===== src/rtl/arp_pkg.sv =====
// Shared definitions for the arpeggio sequencer: pattern codes, FSM states,
// REST marker and the LFSR seed/taps used by RANDOM mode.
package arp_pkg;

    typedef enum logic [1:0] {
        PAT_UP     = 2'd0,
        PAT_DOWN   = 2'd1,
        PAT_UPDOWN = 2'd2,
        PAT_RANDOM = 2'd3
    } pattern_e;

    typedef enum logic {
        ST_IDLE = 1'b0,
        ST_PLAY = 1'b1
    } state_e;

    localparam int unsigned REST = 0;

    localparam logic [15:0] LFSR_SEED = 16'hACE1;
    // x^16 + x^14 + x^13 + x^11 -> feedback from bits 15, 13, 12, 10
    localparam logic [15:0] LFSR_TAPS = 16'hB400;

endpackage


===== src/rtl/arp_lfsr.sv =====
// 16-bit Fibonacci LFSR with step enable; reseeds on asynchronous reset.
module arp_lfsr
    import arp_pkg::*;
(
    input  logic        clk,
    input  logic        rst_n,
    input  logic        step,
    output logic [15:0] value
);

    logic [15:0] lfsr_q, lfsr_d;

    always_comb begin
        lfsr_d = lfsr_q;
        if (step) begin
            lfsr_d = {lfsr_q[14:0], ^(lfsr_q & LFSR_TAPS)};
        end
    end

    always_ff @(posedge clk or negedge rst_n) begin
        if (!rst_n) begin
            lfsr_q <= LFSR_SEED;
        end else begin
            lfsr_q <= lfsr_d;
        end
    end

    assign value = lfsr_q;

endmodule


===== src/rtl/arp_sequencer.sv =====
// Arpeggiator: steps through a small chord table at a tick-counted note
// length and presents the sounding slot's phase increment to a DDS.
module arp_sequencer
    import arp_pkg::*;
#(
    parameter int unsigned PHASE_WIDTH = 32,
    parameter int unsigned MAX_NOTES   = 4,
    parameter int unsigned DUR_WIDTH   = 16
) (
    input  logic                   clk,
    input  logic                   rst_n,
    input  logic                   sample_tick,
    input  logic                   run,
    input  logic [1:0]             pattern,
    input  logic [2:0]             num_notes,
    input  logic [DUR_WIDTH-1:0]   note_dur,
    input  logic                   wr_en,
    input  logic [1:0]             wr_addr,
    input  logic [PHASE_WIDTH-1:0] wr_data,
    output logic [PHASE_WIDTH-1:0] delta,
    output logic [1:0]             note_idx,
    output logic                   note_start,
    output logic                   gate
);

    state_e                 state_q, state_d;
    logic [1:0]             idx_q, idx_d;
    logic                   dir_down_q, dir_down_d;
    logic [DUR_WIDTH-1:0]   dur_cnt_q, dur_cnt_d;
    logic [PHASE_WIDTH-1:0] delta_q, delta_d;
    logic                   gate_q, gate_d;
    logic                   note_start_q, note_start_d;
    logic [PHASE_WIDTH-1:0] chord_q [MAX_NOTES];
    logic [PHASE_WIDTH-1:0] chord_d [MAX_NOTES];

    pattern_e               pat;
    logic [2:0]             num_eff, last, idx3, adv_idx;
    logic                   adv_dir_down;
    logic [DUR_WIDTH-1:0]   dur_eff;
    logic [7:0]             rnd;
    logic [15:0]            lfsr_val;
    logic                   lfsr_step;
    logic                   load;
    logic [1:0]             load_idx;

    arp_lfsr u_lfsr (
        .clk   (clk),
        .rst_n (rst_n),
        .step  (lfsr_step),
        .value (lfsr_val)
    );

    assign pat  = pattern_e'(pattern);
    assign idx3 = {1'b0, idx_q};
    assign last = num_eff - 3'd1;
    assign rnd  = lfsr_val[7:0] % {5'd0, num_eff};

    always_comb begin
        if (num_notes == 3'd0) begin
            num_eff = 3'd1;
        end else if (32'(num_notes) > MAX_NOTES) begin
            num_eff = 3'(MAX_NOTES);
        end else begin
            num_eff = num_notes;
        end
        dur_eff = (note_dur == '0) ? DUR_WIDTH'(1) : note_dur;
    end

    // Index the sequence would move to if the current note ends this cycle
    always_comb begin
        adv_idx      = '0;
        adv_dir_down = 1'b0;
        if (idx3 >= num_eff) begin
            adv_idx = (pat == PAT_DOWN) ? last : 3'd0;
        end else begin
            case (pat)
                PAT_UP:   adv_idx = (idx3 == last) ? 3'd0 : idx3 + 3'd1;
                PAT_DOWN: adv_idx = (idx3 == 3'd0) ? last : idx3 - 3'd1;
                PAT_UPDOWN: begin
                    if (num_eff == 3'd1) begin
                        adv_idx = 3'd0;
                    end else if (!dir_down_q) begin
                        if (idx3 == last) begin
                            adv_idx      = idx3 - 3'd1;
                            adv_dir_down = 1'b1;
                        end else begin
                            adv_idx = idx3 + 3'd1;
                        end
                    end else if (idx3 == 3'd0) begin
                        adv_idx = 3'd1;
                    end else begin
                        adv_idx      = idx3 - 3'd1;
                        adv_dir_down = 1'b1;
                    end
                end
                default:  adv_idx = rnd[2:0];
            endcase
        end
    end

    always_comb begin
        state_d    = state_q;
        idx_d      = idx_q;
        dir_down_d = dir_down_q;
        dur_cnt_d  = dur_cnt_q;
        delta_d    = delta_q;
        gate_d     = gate_q;
        load       = 1'b0;
        load_idx   = '0;
        lfsr_step  = 1'b0;
        chord_d    = chord_q;
        if (wr_en && (32'(wr_addr) < MAX_NOTES)) begin
            chord_d[wr_addr] = wr_data;
        end

        case (state_q)
            ST_IDLE: begin
                dur_cnt_d  = '0;
                delta_d    = '0;
                gate_d     = 1'b0;
                dir_down_d = 1'b0;
                if (run) begin
                    state_d  = ST_PLAY;
                    load     = 1'b1;
                    load_idx = (pat == PAT_DOWN) ? last[1:0] : 2'd0;
                end
            end
            default: begin
                if (!run) begin
                    state_d    = ST_IDLE;
                    dur_cnt_d  = '0;
                    delta_d    = '0;
                    gate_d     = 1'b0;
                    dir_down_d = 1'b0;
                end else if (sample_tick) begin
                    if (dur_cnt_q == dur_eff - DUR_WIDTH'(1)) begin
                        dur_cnt_d  = '0;
                        load       = 1'b1;
                        load_idx   = adv_idx[1:0];
                        dir_down_d = adv_dir_down;
                        lfsr_step  = (pat == PAT_RANDOM);
                    end else begin
                        dur_cnt_d = dur_cnt_q + DUR_WIDTH'(1);
                    end
                end
            end
        endcase

        // Reads chord_q, so a same-edge write to this slot is heard next time
        if (load) begin
            idx_d   = load_idx;
            delta_d = chord_q[load_idx];
            gate_d  = (chord_q[load_idx] != PHASE_WIDTH'(REST));
        end
        note_start_d = load;
    end

    always_ff @(posedge clk or negedge rst_n) begin
        if (!rst_n) begin
            state_q      <= ST_IDLE;
            idx_q        <= '0;
            dir_down_q   <= 1'b0;
            dur_cnt_q    <= '0;
            delta_q      <= '0;
            gate_q       <= 1'b0;
            note_start_q <= 1'b0;
            chord_q      <= '{default: '0};
        end else begin
            state_q      <= state_d;
            idx_q        <= idx_d;
            dir_down_q   <= dir_down_d;
            dur_cnt_q    <= dur_cnt_d;
            delta_q      <= delta_d;
            gate_q       <= gate_d;
            note_start_q <= note_start_d;
            chord_q      <= chord_d;
        end
    end

    assign delta      = delta_q;
    assign note_idx   = idx_q;
    assign note_start = note_start_q;
    assign gate       = gate_q;

endmodule


===== config.mk =====
export PLATFORM = ihp-sg13g2
export DESIGN_NAME = arp_sequencer
export DESIGN_NICKNAME = d
export VERILOG_FILES = /design/src/rtl/arp_pkg.sv /design/src/rtl/arp_lfsr.sv /design/src/rtl/arp_sequencer.sv
export SDC_FILE = /design/constraint.sdc
export NUM_CORES = 1
export LEC_CHECK = 0
export BUFFER_PORTS_ARGS = -buffer_cell sg13g2_buf_2
export CORE_MARGIN = 22
export CORE_UTILIZATION = 49
export CTS_BUF_LIST = sg13g2_buf_8
export DETAILED_ROUTE_END_ITERATION = 16
export PLACE_DENSITY = 0.69
export SETUP_SLACK_MARGIN = 0.2
export SYNTH_ARGS = -nofsm -noshare
export SYNTH_HDL_FRONTEND = slang
export SYNTH_SLANG_ARGS = --single-unit

===== constraint.sdc =====
create_clock -name clk -period 4.1 [get_ports clk]
set_input_delay 0.82 -clock clk [delete_from_list [all_inputs] [get_ports clk]]
set_output_delay 0.82 -clock clk [all_outputs]
set_load 0.005 [all_outputs]

==> After elaboration in Yosys (flattened, before gate mapping) <==
Index checks and enable logic that the tools add are counted.
{ "totals": {"wordCells": 95, "ff_bits": 198, "out_inout_bits": 36} }
{ "classes": {"n_reduce_logical": 8, "bitwise_logic": 2, "mux": 53, "n_addsub": 5, "div_mod_pow": 1, "n_lt_le_gt_ge": 5, "eq_ne": 9} }
{ "ops": {"columns": ["op", "n"], "rows": [
  ["two-way mux 32 bit", 6],
  ["bitwise mux 128 bit", 1],
  ["two-way mux 16 bit", 5],
  ["binary-select mux 32 bit (select 2 bit)", 1],
  ["demux 32 bit (select 2 bit)", 1],
  ["nonzero test 32 bit", 1],
  ["two-way mux 2 bit", 14],
  ["two-way mux 1 bit", 22],
  ["adder 16 x 1 -> 16 bit, second input constant", 1],
  ["equality test 16 bit", 1],
  ["zero test 16 bit", 1],
  ["parity 16 bit", 1],
  ["subtractor 16 x 1 -> 16 bit, second input constant", 1],
  ["modulo 8 x 3 -> 8 bit", 1],
  ["greater-or-equal comparator 3 bit, second input constant", 2],
  ["zero test 3 bit", 2],
  ["two-way mux 3 bit", 2],
  ["!= test 3 x 2 -> 1 bit, second input constant", 2],
  ["inverter 2 -> 3 bit", 2],
  ["case mux 2 bit (3 select lines)", 1],
  ["equality test 2 bit, second input constant", 2],
  ["equality test 2 x 3 -> 1 bit", 1],
  ["equality test 3 x 1 -> 1 bit, second input constant", 1],
  ["greater-or-equal comparator 2 x 3 -> 1 bit", 1],
  ["other kinds (10)", 10]
]} }

==> Logic depth before layout (Yosys ltp) <==
Gate-level depths: netlist of run 1.
{ "logic_depth": {"word_depth": 20, "ltp_mapped": 24, "ltp_nobuf": 17} }

==> Modules after synthesis <==
Synthesis of run 1 repeated with hierarchy kept, for this count alone.
{ "unflattened": {"hier_cells": 1364, "hier_area_um2": 21777.0} }
{ "modules_own_cells": {"columns": ["module", "n_inst", "cells_each", "area_each_um2"], "rows": [
  ["arp_sequencer", 1, 1309, 20517.8],
  ["arp_lfsr", 1, 55, 1259.2]
]} }

==> Worst setup path after synthesis of run 1 <==
No wires, ideal clock.
{ "synth_path": {"path_kind": "input-to-reg", "start": "input num_notes[1]", "end": "register gate_q, in the netlist gate", "cell_stages": 24, "arrival_time_ps": 3479, "setup_slack_ps": 500, "setup_time_ps": 121, "cell_sequence": "buf_8 > nor2b_2 > buf_4 > and3_1 > or4_1 > buf_2 > nand4_1 > nand3_1 > a221oi_1 > buf_2 > and2_2 > o21ai_1 > buf_4 > or2_1 > a221oi_1 > nand4_1 > a221oi_1 > buf_8 > buf_16 > mux4_1 > nor4_1 > nand4_1 > o21ai_1 > nand2_1"} }
{ "synth_via": {"elab_chain_len": 20, "elab_cells_between_ends": 29, "classes_between": "add/sub: 1; div: 1; order compare: 2; eq/ne: 2; mux: 20; bitwise: 1; reduce/logical: 2"} }
{ "synth_lines": {"columns": ["element", "line_no", "rtl"], "rows": [
  ["start: declaration", "arp_sequencer.sv:15", "input logic [2:0] num_notes,"],
  ["greater-than comparator 3 bit", "arp_sequencer.sv:61", "end else if (32'(num_notes) > MAX_NOTES) begin"],
  ["two-way mux 3 bit", "arp_sequencer.sv:61", null],
  ["two-way mux 3 bit *", "arp_sequencer.sv:59", "if (num_notes == 3'd0) begin"],
  ["parallel branches: the longest is 10 deep, another holds modulo 8 x 3 -> 8 bit", null, null],
  ["two-way mux 2 bit *", "arp_sequencer.sv:116", "case (state_q)"],
  ["inverter 2 -> 3 bit (not written as such) *", "arp_sequencer.sv:153", "gate_d = (chord_q[load_idx] != PHASE_WIDTH'(REST));"],
  ["binary-select mux 32 bit (select 2 bit) *", "arp_sequencer.sv:153", null],
  ["two-way mux 32 bit (not written as such) * (2 in a row)", "arp_sequencer.sv:153", null],
  ["nonzero test 32 bit *", "arp_sequencer.sv:153", null],
  ["two-way mux 1 bit *", "arp_sequencer.sv:150", "if (load) begin"],
  ["end signal: assignment", "arp_sequencer.sv:174", "gate_q <= gate_d;"],
  ["end: declaration", "arp_sequencer.sv:31", "logic gate_q, gate_d;"]
]} }
Mark *: on every way between the ends. The select of a mux whose other input is x is not followed.
A chain may end at the register's enable or synchronous reset.

==> Final worst setup path of run 1 <==
Ends and elaborated chain as after synthesis.

==> impl_metrics.tcl, run 1 <==
set metrics [dict create \
    via_per_inst 6.733 \
    synth_seq_area_share_pct 51.66 \
    critPathLaunch "num_notes[1]" \
    crit_required_ns 4.29 \
    layout-drive-gt1-share_pct 16.88 \
    taps 0 \
    grt_max_degree 17 \
    p_per_area_nw_per_um2 233.3 \
    clock-root-buffer "buf_8" \
    ir_worst_vdd_uv 5374 \
    max_freq_mhz 266.9 \
    syn-num-nets 972 \
    finalSetupTns_ns 0 \
    reg2reg_to "gate" \
    whs_path_depth 1 \
    fin_worst_skew_ns 0.01619 \
    wirelength_um 34130 \
    chipHeight_um 239.8 \
    drv_slew 0 \
    arrival_ns 3.94 \
    r2r_setup_slack_ns 0.57 \
    synth.area.top_cells "dfrbpq_1, mux2_1, mux4_1" \
    cts_tree "done" \
    finalWeightedCongestion 0.5220 \
    antenna_found_initial 0 \
    rows 51 \
    antenna_cells 0 \
    yosys_most_used_dff "dfrbpq_1" \
    drv_fanout 1 \
    final_cell_mix "dfrbpq_1, mux2_1, buf_2, buf_1, inv_1" \
    cp-end-kind "register" \
    overflow 0 \
    coreArea_um2 37660 \
    ant_nets 0 \
    synth_top_area_share_pct 51.66 \
    worst-path-buf-inv 6 \
    syn-mean-instance-area_um2 20.59 \
    r2r-start "u_lfsr.value[6]" \
    setup_viol 0 \
    fin_crit_sh_pct 91.39 \
    start_util_pct 49.86 \
    hold_viol 0 \
    ff2ff_path_depth 22 \
    io_buffers 95 \
    synth_top_area_cell "dfrbpq_1" \
    track_usage_pct 7.887 \
    period_needed_ns 3.747 \
    post-dp-hpwl_um 26240 \
    final_net_count 1176 \
    crit_type "in -> reg" \
    max_stage_delay_ns 0.29 \
    first_global_vias 7867 \
    yosysWarningCount 1 \
    cp_slowest_cell "mux4_1" \
    numCtsBuffers 49 \
    first_pass_iters 4 \
    wire_per_inst_um 30.47 \
    syn_to_final_growth_pct 12.93 \
    die_x_um 239.8 \
    max_cap_violations 0 \
    cts_hold_buffers 0 \
    cp_cell_sequence "buf_2 -> buf_2 -> nand2b_2 -> o21ai_1 -> nand3_1 -> a221oi_1 -> o21ai_1 -> buf_1 -> a21o_1 -> a22oi_1 -> nor3_1 -> a22oi_1 -> nand4_1 -> a221oi_1 -> buf_2 -> buf_8 -> buf_1 -> mux4_1 -> nor4_2 -> nand4_1 -> o21ai_1 -> nand2_1" \
    syn-cell-area_um2 18780 \
    outcome "complete, but fails checks" \
    leakage_uw 1.174 \
    final_common_cell "dfrbpq_1" \
    final_util_pct 56.30 \
    holdCritStartpoint "u_lfsr.value[14]" \
    drtIter0Drc 447 \
    via_count 7541 \
    rsz0062_at_grt "no" \
    ys_ff_latch 198 \
    drc 0 \
    critPathTopFamily "compound AO/OA/AOI/OAI gates" \
    cts.path.max_buffers 3 \
    violations "max-fanout violations" \
    crit_path_start_kind "input port" \
    boundaryPins 96 \
    hold_path.class "reg -> reg" \
    clock_sinks 198 \
    min_to "u_lfsr.value[15]" \
    clkTransAtPathRegs_ns 0.03 \
    htreeDepth 5 \
    critPathMaxFanout 7 \
    syn_inst 912 \
    relSlewSlack_pct 78.80 \
    synth_cell_types 41 \
    tightestPinTransition_ns 0.5315 \
    die_area_um2 57480 \
    clk_latency_ns 0.32 \
    grt_pass1_wl_um 53730 \
]
per-stage QoR:
step                      cells  hold WS (ns)  setup slack, ns  cell area (µm²)  power [µW]
after global routing       1120        0.2860           0.1427            21200        5107
after detailed placement   1053        0.2706         -0.06826            19810        3544
after CTS                  1108        0.2780           0.2610            21000        4951
after global placement     1053        0.2606         -0.02009            19810        3532
final                      1120        0.2744           0.3530            21200        4946
after floorplan             912        0.2575           0.5005            18780        3344
flip-flops by register name, summed over array words and instances (netlist names):
name	cells
gate	1
u_lfsr.value	16
delta	32
chord_q	128
note_idx	2
dur_cnt_q	16
state_q	1
note_start	1
dir_down_q	1
area by class of cell:
cell class	instances	area (µm²)
Clock buffer	49	1156
Clock inverter	6	32.66
Fill cell	1921	16460
Inverter	56	306.6
Multi-Input combinational cell	592	8060
Sequential cell	198	9700
Timing Repair Buffer	219	1950
worst max path at each step:
| stage | depth (start not counted) | end |
|---|---|---|
| 2_1_floorplan | 24 | gate |
| 3_3_place_gp | 23 | gate |
| 3_5_place_dp | 23 | gate |
| 4_1_cts | 23 | gate |
| 5_1_grt | 23 | gate |
| 6_report | 22 | gate |
cell families after synthesis:
family	synth area share, %
multiplexers	20.82
AND/OR/NAND/NOR	11.62
flip-flops	51.66
AO/OA/AOI/OAI	7.779
buffers and inverters	5.731
XOR/XNOR	2.397
synth_stat cells (all sizes together), types with 5 or more instances:
| library cell | count |
|---|---|
| dfrbpq | 198 |
| o21ai | 51 |
| nand2b | 14 |
| nand4 | 10 |
| nor4 | 15 |
| and2 | 27 |
| xnor2 | 19 |
| nand2 | 49 |
| a221oi | 10 |
| a22oi | 48 |
| nor2b | 16 |
| mux4 | 32 |
| nand3 | 22 |
| a21o | 6 |
| nor3 | 20 |
| nor2 | 45 |
| mux2 | 148 |
| or3 | 5 |
| nand3b | 5 |
| inv | 56 |
| buf | 66 |
| xor2 | 12 |
| a21oi | 27 |
report_power, final:
| part | internal [µW] | switching [µW] |
|---|---|---|
| sequential | 2940 | 99.0 |
| clock | 880 | 530 |
| combinational | 281 | 219 |
routing by layer:
metal	part of all wire [%]	wire, µm	vias to the layer above	track usage [%]
Metal5	0	0	-	0
Metal4	2.1	708	0	0
Metal2	53	18080	3548	19.68
Metal3	45	15340	137	12.62
Metal1	-	-	3856	-
repair_timing:
action / in CTS / in global routing
resized for setup: 0 / 14
setup buffers: 0 / 12
setup endpoints to repair: 0 / 1
Power figures use the tool's default switching activity.
==> run 2: changes to the inputs <==
- BUFFER_PORTS_ARGS: -buffer_cell sg13g2_buf_2 -> unset
- CORE_UTILIZATION: 49 -> 40
- DONT_BUFFER_PORTS: unset -> 1
- PLACE_DENSITY: 0.69 -> unset
==> run 2 against run 1 <==
Effect of this change:
- the run still ends with max-fanout violations unresolved
- sequential share of layout area up 2.7 points
- critical path depth up 2
- sequential power about the same
- routed wire length up 1.5%
- clock power about the same
- count of clock-buffer cells in the layout unchanged
- highest routed layer unchanged
==> impl_metrics.tcl, run 2 (synthesis gave the netlist of run 1 again) <==
set metrics [dict create \
    outcome "complete, but fails checks" \
    violations "max-fanout violations" \
    critPathMaxFanout 20 \
    die_area_um2 67950 \
    drv_slew 0 \
    grt_max_degree 199 \
    finalSetupTns_ns 0 \
    final_net_count 1043 \
    rows 57 \
    cts_tree "done" \
    hold_viol 0 \
    relSlewSlack_pct 66.85 \
    track_usage_pct 6.673 \
    p_sw_share_pct 16.68 \
    via_count 7041 \
    ant_nets 0 \
    final_common_cell "dfrbpq_1" \
    finalPower_uw 4869 \
    fin_crit_sh_pct 90.67 \
    chipHeight_um 260.7 \
    max_cap_violations 0 \
    clkTransAtPathRegs_ns 0.03 \
    die_x_um 260.7 \
    crit_path_start_kind "input port" \
    htreeDepth 5 \
    pwr-share-seq_pct 62.4 \
    cp-end-kind "register" \
    via_per_inst 7.134 \
    rsz0062_at_grt "no" \
    io_buffers 0 \
    overflow 0 \
    leakage_uw 1.788 \
    clk_latency_ns 0.31 \
    wire_per_inst_um 35.10 \
    clock_sinks 198 \
    route.metal4.wl_um 527 \
    grt_pass1_wl_um 53040 \
    p_sw_uw 812.2 \
    clock-root-buffer "buf_8" \
    syn_to_final_growth_pct 6.619 \
    ir_worst_vdd_uv 2026 \
    antenna_found_initial 0 \
    crit_required_ns 4.28 \
    final_cell_mix "dfrbpq_1, mux2_1, buf_1, inv_1, buf_8" \
    post-dp-hpwl_um 24740 \
    taps 0 \
    finalWorstSetupSlack_ns 0.3825 \
    arrival_ns 3.90 \
    tightestPinTransition_ns 0.8312 \
    coreArea_um2 46640 \
    max_freq_mhz 269.0 \
    setup_viol 0 \
    place_area_um2 18570 \
    antenna_cells 0 \
    internal_power_uw 4055 \
    whs_ns 0.2766 \
    wl_metal2_um 18380 \
    first_pass_iters 4 \
    p_per_area_nw_per_um2 243.2 \
    wirelength_um 34640 \
    design_area_um2 20020 \
    pre_cts_slack_ns -0.1329 \
    p_clk_share_pct 29.4 \
    drtIter0Drc 365 \
    period_needed_ns 3.717 \
    numCtsBuffers 49 \
    regMostFlops "chord_q" \
    boundaryPins 96 \
    routed-wl-metal3_um 15740 \
    crit_type "in -> reg" \
    start_util_pct 40.26 \
    fin_worst_skew_ns 0.01802 \
    finalWeightedCongestion 0.5105 \
    first_global_vias 7300 \
    cts.path.max_buffers 3 \
    combPwrFrac_pct 8.2 \
    hold_path.class "reg -> reg" \
    largest_reg_flops 128 \
    layout-drive-gt1-share_pct 9.422 \
    drc 0 \
    drv_fanout 1 \
]
run 2: power by group through the flow:
stage,Sequential [µW],Clock [µW],Combinational [µW]
after floorplan,3020,0,327
after global placement,3060,0,375
after detailed placement,3060,0,381
after CTS,3040,1460,383
after global routing,3060,1540,432
final,3040,1430,398
run 2: area by class of cell:
| class | instances | area (µm²) |
|---|---|---|
| flip-flops and latches | 198 | 9700 |
| clock inverters | 6 | 32.66 |
| clock buffers | 49 | 1156 |
| repair buffers | 86 | 733.0 |
| inverters | 56 | 306.6 |
| fillers | 2703 | 26620 |
| multi-input cells | 592 | 8092 |
run 2: per-layer routing:
layer	global-route usage, %	vias to the layer above	share of wire, %
Metal3	10.86	118	45
Metal2	16.41	3325	53
Metal4	0	0	1.5
Metal5	0	-	0
Metal1	-	3598	-
run 2: critical path, stage by stage:
cell and delay, ns:
nand2b_2 0.11, and2_1 0.09, or4_1 0.25, nand4_1 0.09
nand3_1 0.10, a221oi_1 0.19, buf_2 0.14, buf_1 0.08
a22oi_1 0.08, buf_1 0.10, a22oi_1 0.14, nor3_1 0.07
a22oi_1 0.09, nand4_1 0.15, a221oi_1 0.22, buf_8 0.14
buf_8 0.10, mux4_1 0.26, nor4_2 0.16, buf_2 0.12
nand4_1 0.11, buf_2 0.12, o21ai_1 0.10, nand2_1 0.07
run 2: stage by stage:
step / cells / util [%]
after floorplan: 912 / -
after global placement: 913 / 39.82
after detailed placement: 913 / 39.82
after CTS: 970 / 42.40
after global routing: 987 / 42.92
final: 987 / 42.92
run 2: what timing repair did:
item                                    in CTS  in global routing
setup buffers                                2                 17
gates cloned                                 0                  0
endpoints found under the setup margin       1                  1
gates resized for setup                      0                 18
hold buffers                                 0                  0
pin swaps                                    1                 12
run 2: final timing paths:
check | startpoint | endpoint | slack, ns | cells after the start
hold / removal | u_lfsr.value[14] | u_lfsr.value[15] | 0.28 | 1
min in group asynchronous | rst_n | chord_q[42] | 0.64 | 0
hold reg to reg | u_lfsr.value[14] | u_lfsr.value[15] | 0.28 | 1
setup reg to reg | u_lfsr.value[6] | gate | 0.50 | 25
max in group asynchronous | rst_n | note_start | 3.30 | 0
setup / recovery | num_notes[0] | gate | 0.38 | 24
==> run 3: changes to the inputs <==
==> constraint.sdc (replaced) <==
create_clock -name clk -period 4.1 [get_ports clk]
set_input_delay 0.205 -clock clk [delete_from_list [all_inputs] [get_ports clk]]
set_output_delay 0.205 -clock clk [all_outputs]
set_load 0.005 [all_outputs]
==> run 3 against run 2 <==
Effect of this change:
- the flow still finishes with violations (max-fanout violations)
- final area is 1.9% higher
- sequential cell count is the same
- clock power about the same
- sequential power barely moved
- core utilization rose by 0.82 points
- total power increased by 0.16%
- count of clock-buffer cells in the layout unchanged
- clock skew down 0.012 ns
- maximum frequency up 2.6%
- critical path depth fell by 2
- hold slack worse by 0.25 ns
- via count rose by 2.3%
- largest power group unchanged
==> impl_metrics.tcl, run 3 (synthesis gave the netlist of run 1 again) <==
set metrics [dict create \
    outcome "complete, but fails checks" \
    violations "max-fanout violations" \
    die_x_um 260.7 \
    critPathMaxFanout 8 \
    hold_viol 0 \
    first_pass_iters 5 \
    rsz0062_at_grt "no" \
    max_freq_mhz 276.0 \
    crit_type "reg -> reg" \
    clk_latency_ns 0.31 \
    max_cap_violations 0 \
    via_per_inst 7.183 \
    drv_slew 0 \
    io_buffers 0 \
    crit_required_ns 4.29 \
    tightestPinTransition_ns 0.4247 \
    via_count 7205 \
    period_needed_ns 3.623 \
    antenna_found_initial 0 \
    ir_worst_vdd_uv 2273 \
    design_area_um2 20400 \
    fin_worst_skew_ns 0.005823 \
    critPathTopFamily "simple AND/OR/NAND/NOR gates" \
    cp_slowest_cell "dfrbpq_1" \
    final_common_cell "dfrbpq_1" \
    setup_viol 0 \
    drc 0 \
    chipHeight_um 260.7 \
    final_cell_mix "dfrbpq_1, mux2_1, inv_1, buf_1" \
    grt_max_degree 199 \
    post-dp-hpwl_um 25120 \
    boundaryPins 96 \
    antenna_cells 0 \
    coreArea_um2 46640 \
    worst-path-buf-inv 5 \
    clkTransAtPathRegs_ns 0.03 \
    ant_nets 0 \
    syn_to_final_growth_pct 8.658 \
    wire_per_inst_um 35.46 \
    layout-drive-gt1-share_pct 8.275 \
    fin_crit_sh_pct 88.36 \
    drtIter0Drc 376 \
    finalSetupTns_ns 0 \
    final_net_count 1059 \
    max_stage_delay_ns 0.22 \
    rows 57 \
    crit_path_start_kind "register" \
    clock_sinks 198 \
    first_global_vias 7403 \
    start_util_pct 40.26 \
    p_per_area_nw_per_um2 239.0 \
    leakage_uw 1.773 \
    cp-end-kind "register" \
    drv_fanout 1 \
    cp_cell_sequence "buf_2 -> nand3b_1 -> and3_1 -> or4_1 -> nand4_1 -> nand3_1 -> a221oi_1 -> buf_2 -> and2_2 -> o21ai_1 -> buf_1 -> mux2_2 -> a22oi_1 -> mux2_2 -> nand2_2 -> buf_4 -> buf_2 -> mux4_1 -> nor4_2 -> nand4_1 -> o21ai_1 -> nand2_1" \
    taps 0 \
    regMostFlops "chord_q" \
    arrival_ns 3.81 \
    numCtsBuffers 49 \
    grt_pass1_wl_um 53050 \
    hold_path.class "in -> async" \
    cpMostUsedCell "buf_2" \
    relSlewSlack_pct 83.06 \
    clock-root-buffer "buf_8" \
    place_area_um2 18450 \
    cts_tree "done" \
    cts.path.max_buffers 3 \
    finalWeightedCongestion 0.5124 \
    die_area_um2 67950 \
    htreeDepth 5 \
    overflow 0 \
    wirelength_um 35570 \
    track_usage_pct 6.711 \
    largest_reg_flops 128 \
]
-- run 3: cell count changes in the layout (fill, tap and decap cells not counted), sizes merged --
| cell | change |
|---|---|
| dlygate4sd3 | +37 |
| buf | -21 |
-- run 3: timing repair --
item                                    4_1_cts  5_1_grt
pin swaps                                     1        6
endpoints found under the setup margin        1        1
hold endpoints to repair                     21       37
setup buffers                                 1        6
gates resized for setup                       3       12
hold buffers                                 12       25
-- run 3: layout make-up --
| cell class | instances | area [µm²] |
|---|---|---|
| inverters | 56 | 306.6 |
| clock inverters | 6 | 32.66 |
| clock buffers | 49 | 1156 |
| repair buffers | 102 | 1152 |
| fillers | 2687 | 26240 |
| flip-flops and latches | 198 | 9700 |
| multi-input cells | 592 | 8056 |
-- run 3: report_power, final --
| part | total, µW | switching (µW) | internal, µW |
|---|---|---|---|
| registers | 3040 | 103 | 2940 |
| logic | 414 | 163 | 251 |
| clock network | 1420 | 542 | 880 |
| total | 4880 | 808 | 4070 |
-- run 3: path summary, 6_finish.rpt --
path / start / end / slack [ns] / cells after the start
max: u_lfsr.value[6] / gate / 0.48 / 22
min: rst_n / delta[9] / 0.03 / 0
max reg2reg: u_lfsr.value[6] / gate / 0.48 / 22
min reg2reg: u_lfsr.value[14] / u_lfsr.value[15] / 0.27 / 1
max in group asynchronous: rst_n / dur_cnt_q[3] / 3.89 / 0
min in group clk: wr_data[31] / chord_q[95] / 0.03 / 1
-- run 3: metal layers --
| layer | wire length (µm) | vias to the layer above | global-route usage, % | share of wire [%] |
|---|---|---|---|---|
| Metal1 | - | 3631 | - | - |
| Metal2 | 18680 | 3400 | 16.58 | 53 |
| Metal5 | 20 | - | 0 | 0.056 |
| Metal3 | 16040 | 170 | 10.83 | 45 |
| Metal4 | 835 | 4 | 0.04464 | 2.3 |
-- run 3: through the flow --
| step | hold slack (ns) | power [µW] | worst slack [ns] | std cells | util [%] |
|---|---|---|---|---|---|
| finish | 0.02603 | 4877 | 0.4772 | 1003 | 43.74 |
| global route | 0.0002523 | 5026 | 0.1958 | 1003 | 43.74 |
| CTS | 0.0004830 | 4867 | 0.2605 | 972 | 42.57 |
| detailed placement | 0.2396 | 3439 | 0.1545 | 904 | 39.55 |
| global placement | 0.2394 | 3433 | 0.2268 | 904 | 39.55 |
| floorplan | 0.2372 | 3344 | 1.115 | 912 | - |
